==> src/rtl/piso_serializer_pkg.sv <==
// piso_pkg: state encodings and counter-width helper for the PISO serializer
package piso_pkg;

   typedef enum logic [1:0] {
      IDLE   = 2'd0,
      SHIFT  = 2'd1,
      PARITY = 2'd2
   } state_e;

   function automatic int cnt_w(input int w);
      return (w <= 2) ? 1 : $clog2(w);
   endfunction

endpackage

==> src/rtl/piso_serializer_if.sv <==
// piso_serializer_if: parallel load handshake plus serial output bus
interface piso_serializer_if #(
   parameter int WIDTH = 4
);
   logic [WIDTH-1:0] din;
   logic             din_valid;
   logic             din_ready;
   logic             sout_en;
   logic             sout;
   logic             sout_valid;
   logic             sof;
   logic             eof;
   logic             busy;

   modport master (
      output din, din_valid, sout_en,
      input  din_ready, sout, sout_valid, sof, eof, busy
   );

   modport slave (
      input  din, din_valid, sout_en,
      output din_ready, sout, sout_valid, sof, eof, busy
   );

endinterface

==> src/rtl/piso_serializer.sv <==
// piso_serializer: shifts a captured parallel word out one bit per sout_en, with optional even parity
module piso_serializer
   import piso_pkg::*;
#(
   parameter int WIDTH     = 4,
   parameter bit MSB_FIRST = 1'b1,
   parameter bit PARITY_EN = 1'b0
) (
   input logic                clk,
   input logic                rst,
   piso_serializer_if.slave   bus_if
);

   localparam int CW = cnt_w(WIDTH);

   if (WIDTH < 2) begin : g_width_check
      $error("piso_serializer: WIDTH must be >= 2");
   end

   state_e           state_q, state_d;
   logic [WIDTH-1:0] sh_q, sh_d;
   logic [CW-1:0]    cnt_q, cnt_d;
   logic             par_q, par_d;
   logic             head, last, consume;

   assign head    = MSB_FIRST ? sh_q[WIDTH-1] : sh_q[0];
   assign last    = cnt_q == CW'(WIDTH - 1);
   assign consume = (state_q != IDLE) && bus_if.sout_en;

   always_comb begin
      state_d = state_q;
      sh_d    = sh_q;
      cnt_d   = cnt_q;
      par_d   = par_q;
      if (state_q == IDLE && bus_if.din_valid) begin
         sh_d    = bus_if.din;
         par_d   = ^bus_if.din;
         cnt_d   = '0;
         state_d = SHIFT;
      end else if (consume && state_q == SHIFT) begin
         sh_d    = MSB_FIRST ? {sh_q[WIDTH-2:0], 1'b0} : {1'b0, sh_q[WIDTH-1:1]};
         cnt_d   = last ? '0 : cnt_q + 1'b1;
         state_d = last ? (PARITY_EN ? PARITY : IDLE) : SHIFT;
      end else if (consume) begin
         state_d = IDLE;
      end
   end

   always_ff @(posedge clk) begin
      if (rst) begin
         state_q <= IDLE;
         sh_q    <= '0;
         cnt_q   <= '0;
         par_q   <= 1'b0;
      end else begin
         state_q <= state_d;
         sh_q    <= sh_d;
         cnt_q   <= cnt_d;
         par_q   <= par_d;
      end
   end

   // every output decodes registered state only; no din/sout_en feedthrough
   assign bus_if.din_ready  = state_q == IDLE;
   assign bus_if.busy       = state_q != IDLE;
   assign bus_if.sout_valid = state_q != IDLE;
   assign bus_if.sout       = (state_q == SHIFT) ? head : (state_q == PARITY) ? par_q : 1'b0;
   assign bus_if.sof        = state_q == SHIFT && cnt_q == '0;
   assign bus_if.eof        = PARITY_EN ? state_q == PARITY : state_q == SHIFT && last;

endmodule

==> src/flat_wrapper.sv <==
// flat-port wrapper written by rule: the top's interface ports become plain ports
module piso_serializer_flat import piso_pkg::*;
#(
   parameter int WIDTH     = 4,
   parameter bit MSB_FIRST = 1'b1,
   parameter bit PARITY_EN = 1'b0
)
  (clk, rst, bus_if_din, bus_if_din_valid, bus_if_sout_en, bus_if_din_ready, bus_if_sout, bus_if_sout_valid, bus_if_sof, bus_if_eof, bus_if_busy);
  piso_serializer_if #(.WIDTH(WIDTH)) bus_if_i ();
  input logic clk;
  input logic rst;
  input wire logic [$bits(bus_if_i.din)-1:0] bus_if_din;
  input wire logic [$bits(bus_if_i.din_valid)-1:0] bus_if_din_valid;
  input wire logic [$bits(bus_if_i.sout_en)-1:0] bus_if_sout_en;
  output wire logic [$bits(bus_if_i.din_ready)-1:0] bus_if_din_ready;
  output wire logic [$bits(bus_if_i.sout)-1:0] bus_if_sout;
  output wire logic [$bits(bus_if_i.sout_valid)-1:0] bus_if_sout_valid;
  output wire logic [$bits(bus_if_i.sof)-1:0] bus_if_sof;
  output wire logic [$bits(bus_if_i.eof)-1:0] bus_if_eof;
  output wire logic [$bits(bus_if_i.busy)-1:0] bus_if_busy;
  assign bus_if_i.din = bus_if_din;
  assign bus_if_i.din_valid = bus_if_din_valid;
  assign bus_if_i.sout_en = bus_if_sout_en;
  assign bus_if_din_ready = bus_if_i.din_ready;
  assign bus_if_sout = bus_if_i.sout;
  assign bus_if_sout_valid = bus_if_i.sout_valid;
  assign bus_if_sof = bus_if_i.sof;
  assign bus_if_eof = bus_if_i.eof;
  assign bus_if_busy = bus_if_i.busy;
  piso_serializer #(.WIDTH(WIDTH), .MSB_FIRST(MSB_FIRST), .PARITY_EN(PARITY_EN)) u_core (.clk(clk), .rst(rst), .bus_if(bus_if_i));
endmodule
==> config.mk <==
export PLATFORM = asap7
export DESIGN_NAME = piso_serializer_flat
export DESIGN_NICKNAME = d
export VERILOG_FILES = /design/src/rtl/piso_serializer_pkg.sv /design/src/rtl/piso_serializer_if.sv /design/src/rtl/piso_serializer.sv /design/src/flat_wrapper.sv
export SDC_FILE = /design/constraint.sdc
export NUM_CORES = 1
export LEC_CHECK = 0
export BUFFER_PORTS_ARGS = -buffer_cell BUFx4_ASAP7_75t_R
export CAP_MARGIN = 20
export CORE_AREA = 1.2 1.2 5.3 5.5
export CORNER = WC
export CTS_CLUSTER_SIZE = 16
export DETAILED_ROUTE_END_ITERATION = 10
export DIE_AREA = 0 0 6.5 6.7
export SKIP_CTS_REPAIR_TIMING = 1
export SYNTH_ARGS = -nofsm -noshare
export SYNTH_HDL_FRONTEND = slang
export SYNTH_SLANG_ARGS = --single-unit
==> constraint.sdc <==
# times in ps, capacitances in fF
create_clock -name clk -period 730 [get_ports clk]
set_input_delay 36.5 -clock clk [delete_from_list [all_inputs] [get_ports clk]]
set_output_delay 36.5 -clock clk [all_outputs]
set_load 5 [all_outputs]
# Yosys cells after proc, flatten, opt, wreduce, memory -nomap -nowiden
# Cells that the tools add are included.
# op_classes
addsub	1
eq_ne	3
muxes	9
n_reduce_logical	13
# ops
operator	count
2-to-1 mux 4 bit	2
2-to-1 mux 2 bit	3
nonzero test 2 bit	3
logical AND 1 bit	5
== test 2 bit (second input constant)	2
zero test 2 bit	2
2-to-1 mux 1 bit	4
XOR reduction 4 bit	1
nonzero test 3 bit	1
adder 2 x 1 -> 2 bit (second input constant)	1
== test 2 x 1 -> 1 bit (second input constant)	1
OR reduction 2 bit	1
# totals
reg_bits	9
inputBits	8
out_inout_bits	6
word_cells	31

# Longest topological paths before layout
# Gate-level depths: netlist of the first run.
# depth
depth_word	5
ltp_mapped	5
depth_no_buf	3

# Least setup slack after synthesis of the first run
# OpenSTA, ideal clock, no wires.
# synth_timing
kind	flip-flop to flip-flop
startpoint	register u_core.state_q[0]
endpoint	register u_core.sh_q[1]
setup_ps	26.9
t_arrival_ps	301.7
required_ps	703.1
path_slack_ps	401.5
stages_incl_launch_ff	6
n_path_buf	2
path_cell_list	DFFHQNx1 -> BUFx12f -> INVx4 -> AO221x1 -> OA211x2 -> BUFx6f
# synth_between
elab_chain_cells	4
word_cells_on_any_way	8
cone_classes	1 x eq/ne; 1 x mux; 6 x reduce/logical
# synth_rtl
element	line_no	text
start, declared	piso_serializer.sv:20	state_e state_q, state_d;
start signal, assigned	piso_serializer.sv:56	state_q <= state_d;
nonzero test 2 bit	n/a	
net bus_if_busy	flat_wrapper.sv:20	output wire logic [$bits(bus_if_i.busy)-1:0] bus_if_busy;
logical AND 1 bit	piso_serializer.sv:28	assign consume = (state_q != IDLE) && bus_if.sout_en;
logical AND 1 bit	piso_serializer.sv:40	end else if (consume && state_q == SHIFT) begin
nonzero test 2 bit (no line)	n/a	
end signal, assigned	piso_serializer.sv:52	sh_q <= '0;
end signal, assigned	piso_serializer.sv:57	sh_q <= sh_d;
end, declared	piso_serializer.sv:21	logic [WIDTH-1:0] sh_q, sh_d;
# The timed path passes the listed nets, and every way through them passes these cells.
# A chain may end at the register's enable or synchronous reset.

# Worst setup path after layout of the first run
# layout_timing
startpoint	register u_core.state_q[0]
endpoint	output bus_if_sof
# layout_between
elab_chain_cells	2
# layout_rtl
element	line_no	text
== test 2 x 1 -> 1 bit	piso_serializer.sv:68	assign bus_if.sof = state_q == SHIFT && cnt_q == '0;
logical AND 1 bit	piso_serializer.sv:68	
end, declared	flat_wrapper.sv:18	output wire logic [$bits(bus_if_i.sof)-1:0] bus_if_sof;
# Every way passes these cells.

==> results.md, run 1 <==
- PD cells: 2930 nW/um^2
- Root Driver: BUFx2
- Synthesized area: around 6.4 um^2
- Core Footprint: between 15 and 20 um^2
- Via count: 440
- Netlist cell types: 21
- Hold WC Path Type: in -> reg
- Initial core utilization: approximately 39%
- CTS buffer count: 3
- Post-route design area: slightly above 8 um^2
- I/O pins: 14
- Leak: roughly 0.093 uW
- RSZ-0062 raised after global routing: no
- Pin count of the biggest net entering global routing: 12
- Final WL: about 110 um
- Busiest layer in global routing: M2
- Xor/xnor share of the synthesized area: roughly 2.5%
- Largest family of logic cells by synthesized area: simple AND/OR/NAND/NOR gates
- Placed cell areas: between 7 and 8 um^2
- Slew @ Worst Pin: about 160 ps
- Total gr overflow: 0
- Max VDD drop: around 0.55 mV
- Dpl hpwl: just over 80 um
- Fillers: 94
- Compound-Gate Fraction of Synth Area: 20.9%
- DR iter-0 viols: 12
- Synth warn: 1
- Setup ws final: 363 ps
- Max Fclk: roughly 2.7 GHz
- First-pass GRT wire length: between 150 and 200 um
- Post-DRT Antenna Nets: 0
- Tcrit/Tclk final: about half
- WS Path Type: reg -> out
- Clk slew on worst S/H paths: between 20 and 25 ps
- Final setup violation count: 0
- # DRC: 0
- H-tree Lvls: 1
- Critical Path Source Type: flop
- Leading register cell type out of synthesis: DFFHQNx1
- Clk buf depth: 2
- Nets@finish: 71
- Final Util: 49.2%
- Simple-gate portion of the synthesized area: between 20% and 30%
- GPL Wtd Cong: about 0.45
- First-pass detailed-route iteration total: 2
- Clock Sinks: 7
- R2R Setup Slk: 424 ps
- Vias per cell: 4.78
- Die ar.: about 44 um^2
- Hold slack: 40.7 ps
- M4 WL: 13 um
- PortBufs: 13
- GRT Util Overall: 3.50%
- Syn-to-layout area delta: 25.4%
- Adder-cell share of the synthesized area: 0%
- Setup WS pre-CTS: roughly 420 ps
- Die X: between 6 and 7 um
- Tmin final: ~370 ps
- Mapped Cells: 51
- Sequential area share after synthesis: a little under a third
- Crit path capture type: output port
- Ant diodes: 0
- Crit path required time: roughly 700 ps
- Crit path DAT: between 300 and 400 ps
- Max-Slew Margin vs Limit: 49.1%
- WL M3: between 30 and 40 um
- Synth Area per Inst: 0.126 um^2
- Setup_tns: 0 ps
- Status: finished clean
- Number of global-route vias before repair: approximately 430
- Crit path max fanout: 11
- #FFs+latches synth: 7
- Die Y: around 6.7 um
- Share of layout cells above drive strength 1: between 40% and 50%
- M2 WL: 44 um
- GR Layer Usage M2: 7.25%
- Fin. max-slew vios: 0
- Global routing usage on M3: under 10%
- Wirelength per Cell: about 1.1 um
- Maximum Capacitance Violations: 0
- FP Rows: 15
- M4 Use GR: 2.13%
- CTS tree: done
- Post-synth ARST share: 0%
- Syn Nets: roughly 60
- Final Hold Viols: 0
- Later-pin clock latency in the skew report: 56 ps
- Clk_skew: approximately 4.0 ps
[placed cells by master (no fill, tap or decap), types with 2 or more instances in the layout]
| cell | synthesis | layout |
|---|---|---|
| OA211x2 | 5 | 5 |
| NAND2x1 | 2 | 2 |
| AND4x1 | 2 | 2 |
| DFFHQNx1 | 7 | 7 |
| INVx1 | 10 | 10 |
| AO221x1 | 3 | 3 |
| BUFx2 | 1 | 4 |
| BUFx4 | 0 | 13 |
| AND3x1 | 6 | 6 |
[critical path, cell delays in order, from the launching register on]
cell	delay, ps
DFFHQNx1	139
INVx4	44
AND3x1	45
BUFx4	43
[stage by stage]
step | cells | total power (uW)
6_report | 92 | 23.6
5_1_grt | 92 | 24.7
4_1_cts | 92 | 23.8
3_5_place_dp | 88 | 16.2
3_3_place_gp | 88 | 16.2
2_1_floorplan | 51 | 15.6
[cells in the mapped netlist (2+ instances only)]
cell      number  area [um^2]
OA211x2        5        0.583
AO221x1        3        0.437
INVx1         10        0.437
DFFHQNx1       7         2.04
AND3x1         6        0.525
BUFx6f         3        0.437
AND4x1         2        0.204
NAND2x1        2        0.175
[kinds of logic after synthesis]
logic type | Yosys count
AND/OR/NAND/NOR | 16
buffers and inverters | 17
flip-flops | 7
AO/OA/AOI/OAI | 10
XOR/XNOR | 1
[path summary, 6_finish.rpt]
path / startpoint / to / cells past startpoint
setup / recovery: u_core.state_q[0] / bus_if_sof / 3
setup reg to reg: u_core.state_q[0] / u_core.sh_q[0] / 3
hold reg to reg: u_core.sh_q[0] / u_core.sh_q[0] / 2
hold / removal: rst / u_core.sh_q[0] / 3
[power breakdown]
group	internal, uW	leakage (uW)	total [uW]	switching [uW]
Combinational	2.97	0.0697	5.48	2.44
Sequential	9.71	0.0192	10.4	0.682
Clock	4.29	0.00377	7.74	3.45
Total	17.0	0.0927	23.6	6.58
[final cells by class]
| class | count | area (um^2) | area share (%) |
|---|---|---|---|
| multi-input cells | 27 | 3.00 | 37.3 |
| flip-flops and latches | 7 | 2.04 | 25.3 |
| clock buffers | 4 | 0.292 | 3.62 |
| well taps | 30 | 0.875 | 10.8 |
| inverters | 11 | 0.525 | 6.51 |
| repair buffers | 13 | 1.33 | 16.5 |
[sequential cells by signal (all words and copies together), names as in the netlist]
name / count
u_core.cnt_q: 2
u_core.sh_q: 4
u_core.state_q: 1
[layer usage]
layer	part of all wire [%]	up-vias
M4	12	8
M5	8.6	0
M1	-	192
M6	0	0
M7	0	-
M3	36	27
M2	42	213
Note: power is estimated with default switching activity, not from simulation.
==> run 2, diff against run 1 <==
Settings changed: ABC_AREA set to 1.
Clock period 730 ps to 370 ps, I/O delays scaled along.
==> results.md, run 2 <==
- Dpl hpwl: 87.8 um (was 82.6 um)
- Initial core utilization: 39.0% (was 39.2%)
- Mapped Cells: 53 (was 51)
- Number of global-route vias before repair: 446 (was 426)
- Crit path required time: 352 ps (was 694 ps)
- Hold WC Path Type: in -> reg (unchanged)
- Synth Area per Inst: 0.121 um^2 (was 0.126 um^2)
- First-pass detailed-route iteration total: 2 (unchanged)
- First-pass GRT wire length: 165 um (was 182 um)
- DR iter-0 viols: 11 (was 12)
- Clk buf depth: 2 (unchanged)
- Placed cell areas: 8.53 um^2 (was 7.77 um^2)
- Fin. max-slew vios: 0 (unchanged)
- Later-pin clock latency in the skew report: 54 ps (was 56 ps)
- Via count: 457 (was 440)
- Share of layout cells above drive strength 1: 44.9% (was 46.8%)
- Max VDD drop: 1.73 mV (was 0.550 mV)
- Clk slew on worst S/H paths: 23 ps (was 25 ps)
- CTS buffer count: 3 (unchanged)
- Core Footprint: 16.4 um^2 (unchanged)
- Synth top area share: 31.9% (was 31.7%)
- Leak: 0.0995 uW (was 0.0927 uW)
- I/O pins: 14 (unchanged)
- Crit path DAT: 308 ps (was 331 ps)
- GPL Wtd Cong: 0.474 (was 0.453)
- RSZ-0062 raised after global routing: no (unchanged)
- Die X: 6.50 um (unchanged)
- Post-synth top area cell: DFFHQNx1 (unchanged)
- Syn Nets: 61 (was 59)
- Clock Sinks: 7 (unchanged)
- Final setup violation count: 0 (unchanged)
- Crit path capture type: output port (unchanged)
- H-tree Lvls: 1 (unchanged)
- Post-synth ARST share: 0% (unchanged)
- Netlist cell types: 15 (was 21)
- Die ar.: 43.6 um^2 (unchanged)
- PortBufs: 13 (unchanged)
- Synth top area cells: DFFHQNx1 (32%), NAND2x1 (9.6%), AOI21x1 (7.3%) (was DFFHQNx1 (32%), OA211x2 (9.1%), AND3x1 (8.2%))
- Nets@finish: 78 (was 71)
- Max FFs per register: 4 (unchanged)
- #FFs+latches synth: 7 (unchanged)
- CTS tree: done (unchanged)
- Ant diodes: 0 (unchanged)
- Most common cell after layout, fill and taps aside: BUFx4 (unchanged)
- Tcrit/Tclk final: 88.3%
- Pin count of the biggest net entering global routing: 10 (was 12)
- Post-DRT Antenna Nets: 0 (unchanged)
- WS Path Type: reg -> out (unchanged)
- Synth cell count leaders: DFFHQNx1 (7), INVx1 (7), NAND2x1 (7) (was INVx1 (10), DFFHQNx1 (7), AND3x1 (6))
- Total gr overflow: 0 (unchanged)
- Maximum Capacitance Violations: 0 (unchanged)
- Wirelength per Cell: 1.03 um (was 1.14 um)
- Synth warn: 1 (unchanged)
- GRT Util Overall: 3.16% (was 3.50%)
- Largest regs: u_core.sh_q x4, u_core.cnt_q x2, u_core.state_q x1 (unchanged)
- Leading register cell type out of synthesis: DFFHQNx1 (unchanged)
- Max Fclk: roughly 3.1 GHz
- Status: finished clean (unchanged)
- Reg with most FFs: u_core.sh_q (unchanged)
- Synthesized area: 6.40 um^2 (was 6.43 um^2)
- Critical Path Source Type: flop (unchanged)
- Sequential area share after synthesis: 31.9% (was 31.7%)
- Final Hold Viols: 0 (unchanged)
- # DRC: 0 (unchanged)
- Clk_skew: 2.93 ps (was 4.01 ps)
- Max-Slew Margin vs Limit: 58.5% (was 49.1%)
- Vias per cell: 4.62 (was 4.78)
- Total power: 50.1 uW (was 23.6 uW)
- Final WL: 102 um (was 105 um)
- Die Y: 6.70 um (unchanged)
- Slew @ Worst Pin: 133 ps (was 163 ps)
- Most frequent cells in the layout: BUFx4 (13), INVx1 (7), NAND2x1 (7), DFFHQNx1 (7), NOR2x1 (5) (was BUFx4 (13), INVx1 (10), DFFHQNx1 (7))
- Syn-to-layout area delta: 37.8% (was 25.4%)
- PD cells: 5680 nW/um^2 (was 2930 nW/um^2)
- Root Driver: BUFx2 (unchanged)
- FP Rows: 15 (unchanged)
- Setup_tns: 0 ps (unchanged)
- Post-route design area: 8.82 um^2 (was 8.06 um^2)
- Final Util: 53.8% (was 49.2%)
- Crit path max fanout: 9 (was 11)
- Tmin final: roughly 330 ps
-- run 2: changes by cell type after synthesis, sizes merged, moves of 4 or more --
cell and change:
NAND2 +7, NOR2 +7, BUF -5, OA211 -5, AND3 -4, AOI21 +4, OAI21 +4
-- run 2: cell type report --
type	count	area [um^2]
Sequential cell	7	2.04
Tap cell	30	0.875
Timing Repair Buffer	13	1.33
Multi-Input combinational cell	37	3.86
Clock buffer	4	0.292
Fill cell	98	7.58
Inverter	8	0.423
-- run 2: metal layers --
layer | up-vias | wire (um) | global-route usage (%)
M4 | 13 | 6 | 1.75
M6 | 0 | 0 | 0
M2 | 228 | 40 | 6.07
M7 | - | 0 | 0
M3 | 20 | 45 | 5.34
M5 | 0 | 9 | 2.67
M1 | 196 | - | -
-- run 2: cells by family after synthesis --
group / synth area share (%)
simple gates: 38.5
compound gates: 21.9
buf+inv: 7.74
flops: 31.9
-- run 2: stage by stage --
stage,setup slack (ps),hold slack (ps),std cells
final,43.3,11.3,99
after global routing,33.6,9.42,99
after detailed placement,61.4,72.4,95
after global placement,62.0,71.8,95
after floorplan,34.9,31.2,53
after CTS,40.6,10.5,99
-- run 2: where the power goes --
part | switching (uW) | internal [uW] | leakage [uW]
Clock | 6.39 | 8.46 | 0.00377
Combinational | 8.12 | 6.49 | 0.0766
Sequential | 1.30 | 19.3 | 0.0192
Total | 15.8 | 34.2 | 0.0995
-- run 2: worst paths after layout --
check	slack, ps	from	cells past startpoint	to
worst max-delay path	43	u_core.state_q[0]	3	bus_if_eof
worst min register to register	104	u_core.sh_q[0]	3	u_core.sh_q[0]
worst max register to register	66	u_core.state_q[0]	4	u_core.sh_q[1]
worst min-delay path	11	bus_if_din[0]	3	u_core.sh_q[0]
-- run 2: worst max-delay path: stages, from the launching register on --
cell      delay, ps
DFFHQNx1        131
INVx6            34
AND2x2           40
BUFx4            46
==> run 3, diff against run 2 <==
Settings changed: ABC_AREA 1 to not set.
==> results.md, run 3 (synthesis results as in run 1) <==
- M2 WL: 46 um (was 40 um)
- Maximum Capacitance Violations: 0 (unchanged)
- Total gr overflow: 0 (unchanged)
- GPL Wtd Cong: 0.463 (was 0.474)
- Die ar.: 43.6 um^2 (unchanged)
- R2r startpoint: u_core.state_q[0] (unchanged)
- Wirelength per Cell: 1.16 um (was 1.03 um)
- Crit path required time: 352 ps (about the same)
- CTS buffer count: 3 (unchanged)
- Tcrit/Tclk final: 94.3% (was 88.3%)
- Pin count of the biggest net entering global routing: 12 (was 10)
- Status: finished clean (unchanged)
- WL M3: 40 um (was 45 um)
- Clk_skew: 2.78 ps (was 2.93 ps)
- First-pass GRT wire length: 186 um (was 165 um)
- Max FFs per register: 4 (unchanged)
- H-tree Lvls: 1 (unchanged)
- Ant diodes: 0 (unchanged)
- R2R Setup Slk: 61 ps (was 66 ps)
- Number of global-route vias before repair: 454 (was 446)
- R2R cell count: 3 (was 4)
- Final WL: 107 um (was 102 um)
- # DRC: 0 (unchanged)
- Setup WS pre-CTS: 62.7 ps (was 61.4 ps)
- Hold WC Path Type: in -> reg (unchanged)
- Clk buf depth: 2 (unchanged)
- RR Endpoint: u_core.sh_q[0] (was u_core.sh_q[1])
- M4 WL: 12 um (was 6 um)
- Nets@finish: 71 (was 78)
- Crit. Startpoint: u_core.state_q[0] (unchanged)
- Fillers: 93 (was 98)
- CTS tree: done (unchanged)
- Max-Slew Margin vs Limit: 48.4% (was 58.5%)
- Crit path max fanout: 11 (was 9)
- DR iter-0 viols: 4 (was 11)
- PortBufs: 13 (unchanged)
- Max VDD drop: 1.18 mV (was 1.73 mV)
- Post-DRT Antenna Nets: 0 (unchanged)
- Syn-to-layout area delta: 25.4% (was 37.8%)
- GRT Util Overall: 3.49% (was 3.16%)
- Tmin final: 349 ps (was 327 ps)
- Final setup violation count: 0 (unchanged)
- RSZ-0062 raised after global routing: no (unchanged)
- Initial core utilization: 39.2% (was 39.0%)
- Dpl hpwl: 84.1 um (was 87.8 um)
- Via count: 455 (was 457)
- Multi-input gate area: 3.00 um^2 (was 3.86 um^2)
- Most frequent cells in the layout: BUFx4 (13), INVx1 (10), DFFHQNx1 (7) (was BUFx4 (13), INVx1 (7), NAND2x1 (7), DFFHQNx1 (7), NOR2x1 (5))
- Setup_tns: 0 ps (unchanged)
- Most common cell after layout, fill and taps aside: BUFx4 (unchanged)
- Leak: 0.0927 uW (was 0.0995 uW)
- Share of layout cells above drive strength 1: 46.8% (was 44.9%)
- Fin. max-slew vios: 0 (unchanged)
- Final Hold Viols: 0 (unchanged)
- Crit path capture type: output port (unchanged)
- Max Fclk: 2.87 GHz (was 3.06 GHz)
- First-pass detailed-route iteration total: 2 (unchanged)
- Root Driver: BUFx2 (unchanged)
- Largest regs: u_core.sh_q x4, u_core.cnt_q x2, u_core.state_q x1 (unchanged)
- Later-pin clock latency in the skew report: 54 ps (about the same)
- Hold Crit Depth: 3 (unchanged)
- Core Footprint: 16.4 um^2 (unchanged)
- FF/Latch Area: 2.04 um^2 (unchanged)
- PD cells: 5750 nW/um^2 (was 5680 nW/um^2)
- Reg with most FFs: u_core.sh_q (unchanged)
- CP endpoint: bus_if_sof (was bus_if_eof)
- FP Rows: 15 (unchanged)
- Critical Path Source Type: flop (unchanged)
- I/O pins: 14 (unchanged)
- Clock Sinks: 7 (unchanged)
- Die X: 6.50 um (unchanged)
- WS Path Type: reg -> out (unchanged)
- Die Y: 6.70 um (unchanged)
- Slew @ Worst Pin: 165 ps (was 133 ps)
- Clk slew on worst S/H paths: 24 ps (was 23 ps)
- Vias per cell: 4.95 (was 4.62)
- Crit path DAT: 330 ps (was 308 ps)
- Setup ws final: 21.1 ps (was 43.3 ps)
==> run 3: worst min path at each step <==
stage | from | to | slack, ps
6_report | bus_if_sout_en | u_core.sh_q[0] | 25
3_3_place_gp | bus_if_sout_en | u_core.sh_q[0] | 87
2_1_floorplan | bus_if_sout_en | u_core.sh_q[0] | 38
4_1_cts | bus_if_sout_en | u_core.sh_q[0] | 24
5_1_grt | bus_if_sout_en | u_core.sh_q[0] | 26
3_5_place_dp | bus_if_sout_en | u_core.sh_q[0] | 85
==> run 3: per-stage QoR <==
stage / cell area [um^2] / util (%) / std cells / power, uW / hold WS [ps]
floorplan: 6.43 / - / 51 / 30.7 / 38.4
global placement: 7.77 / 47.4 / 88 / 31.9 / 86.9
detailed placement: 7.77 / 47.4 / 88 / 31.9 / 85.2
CTS: 8.06 / 49.2 / 92 / 46.5 / 24.2
global route: 8.06 / 49.2 / 92 / 48.1 / 26.3
finish: 8.06 / 49.2 / 92 / 46.3 / 24.8
==> run 3: area by class of cell <==
type / count / share of cell area, %
clock buffer: 4 / 3.62
timing repair buffer: 13 / 16.5
multi-input combinational: 27 / 37.3
sequential: 7 / 25.3
tap: 30 / 10.8
inverter: 11 / 6.51
==> run 3: metal layers <==
metal	global-route usage (%)	share of wire, %	vias up
M7	0	0	-
M6	0	0	0
M5	2.57	6.5	0
M4	2.62	11	8
M3	5.26	37	23
M2	7.11	43	232
M1	-	-	192
==> run 3: worst max-delay path: stages, from the launching register on <==
cell	delay, ps
DFFHQNx1	139
INVx4	46
AND3x1	45
BUFx4	43
==> run 3: report_power, final <==
| part | total, uW | switching [uW] | internal [uW] |
|---|---|---|---|
| logic | 10.8 | 4.89 | 5.85 |
| registers | 20.5 | 1.35 | 19.1 |
| clock network | 15.0 | 6.54 | 8.46 |
| total | 46.3 | 12.8 | 33.5 |
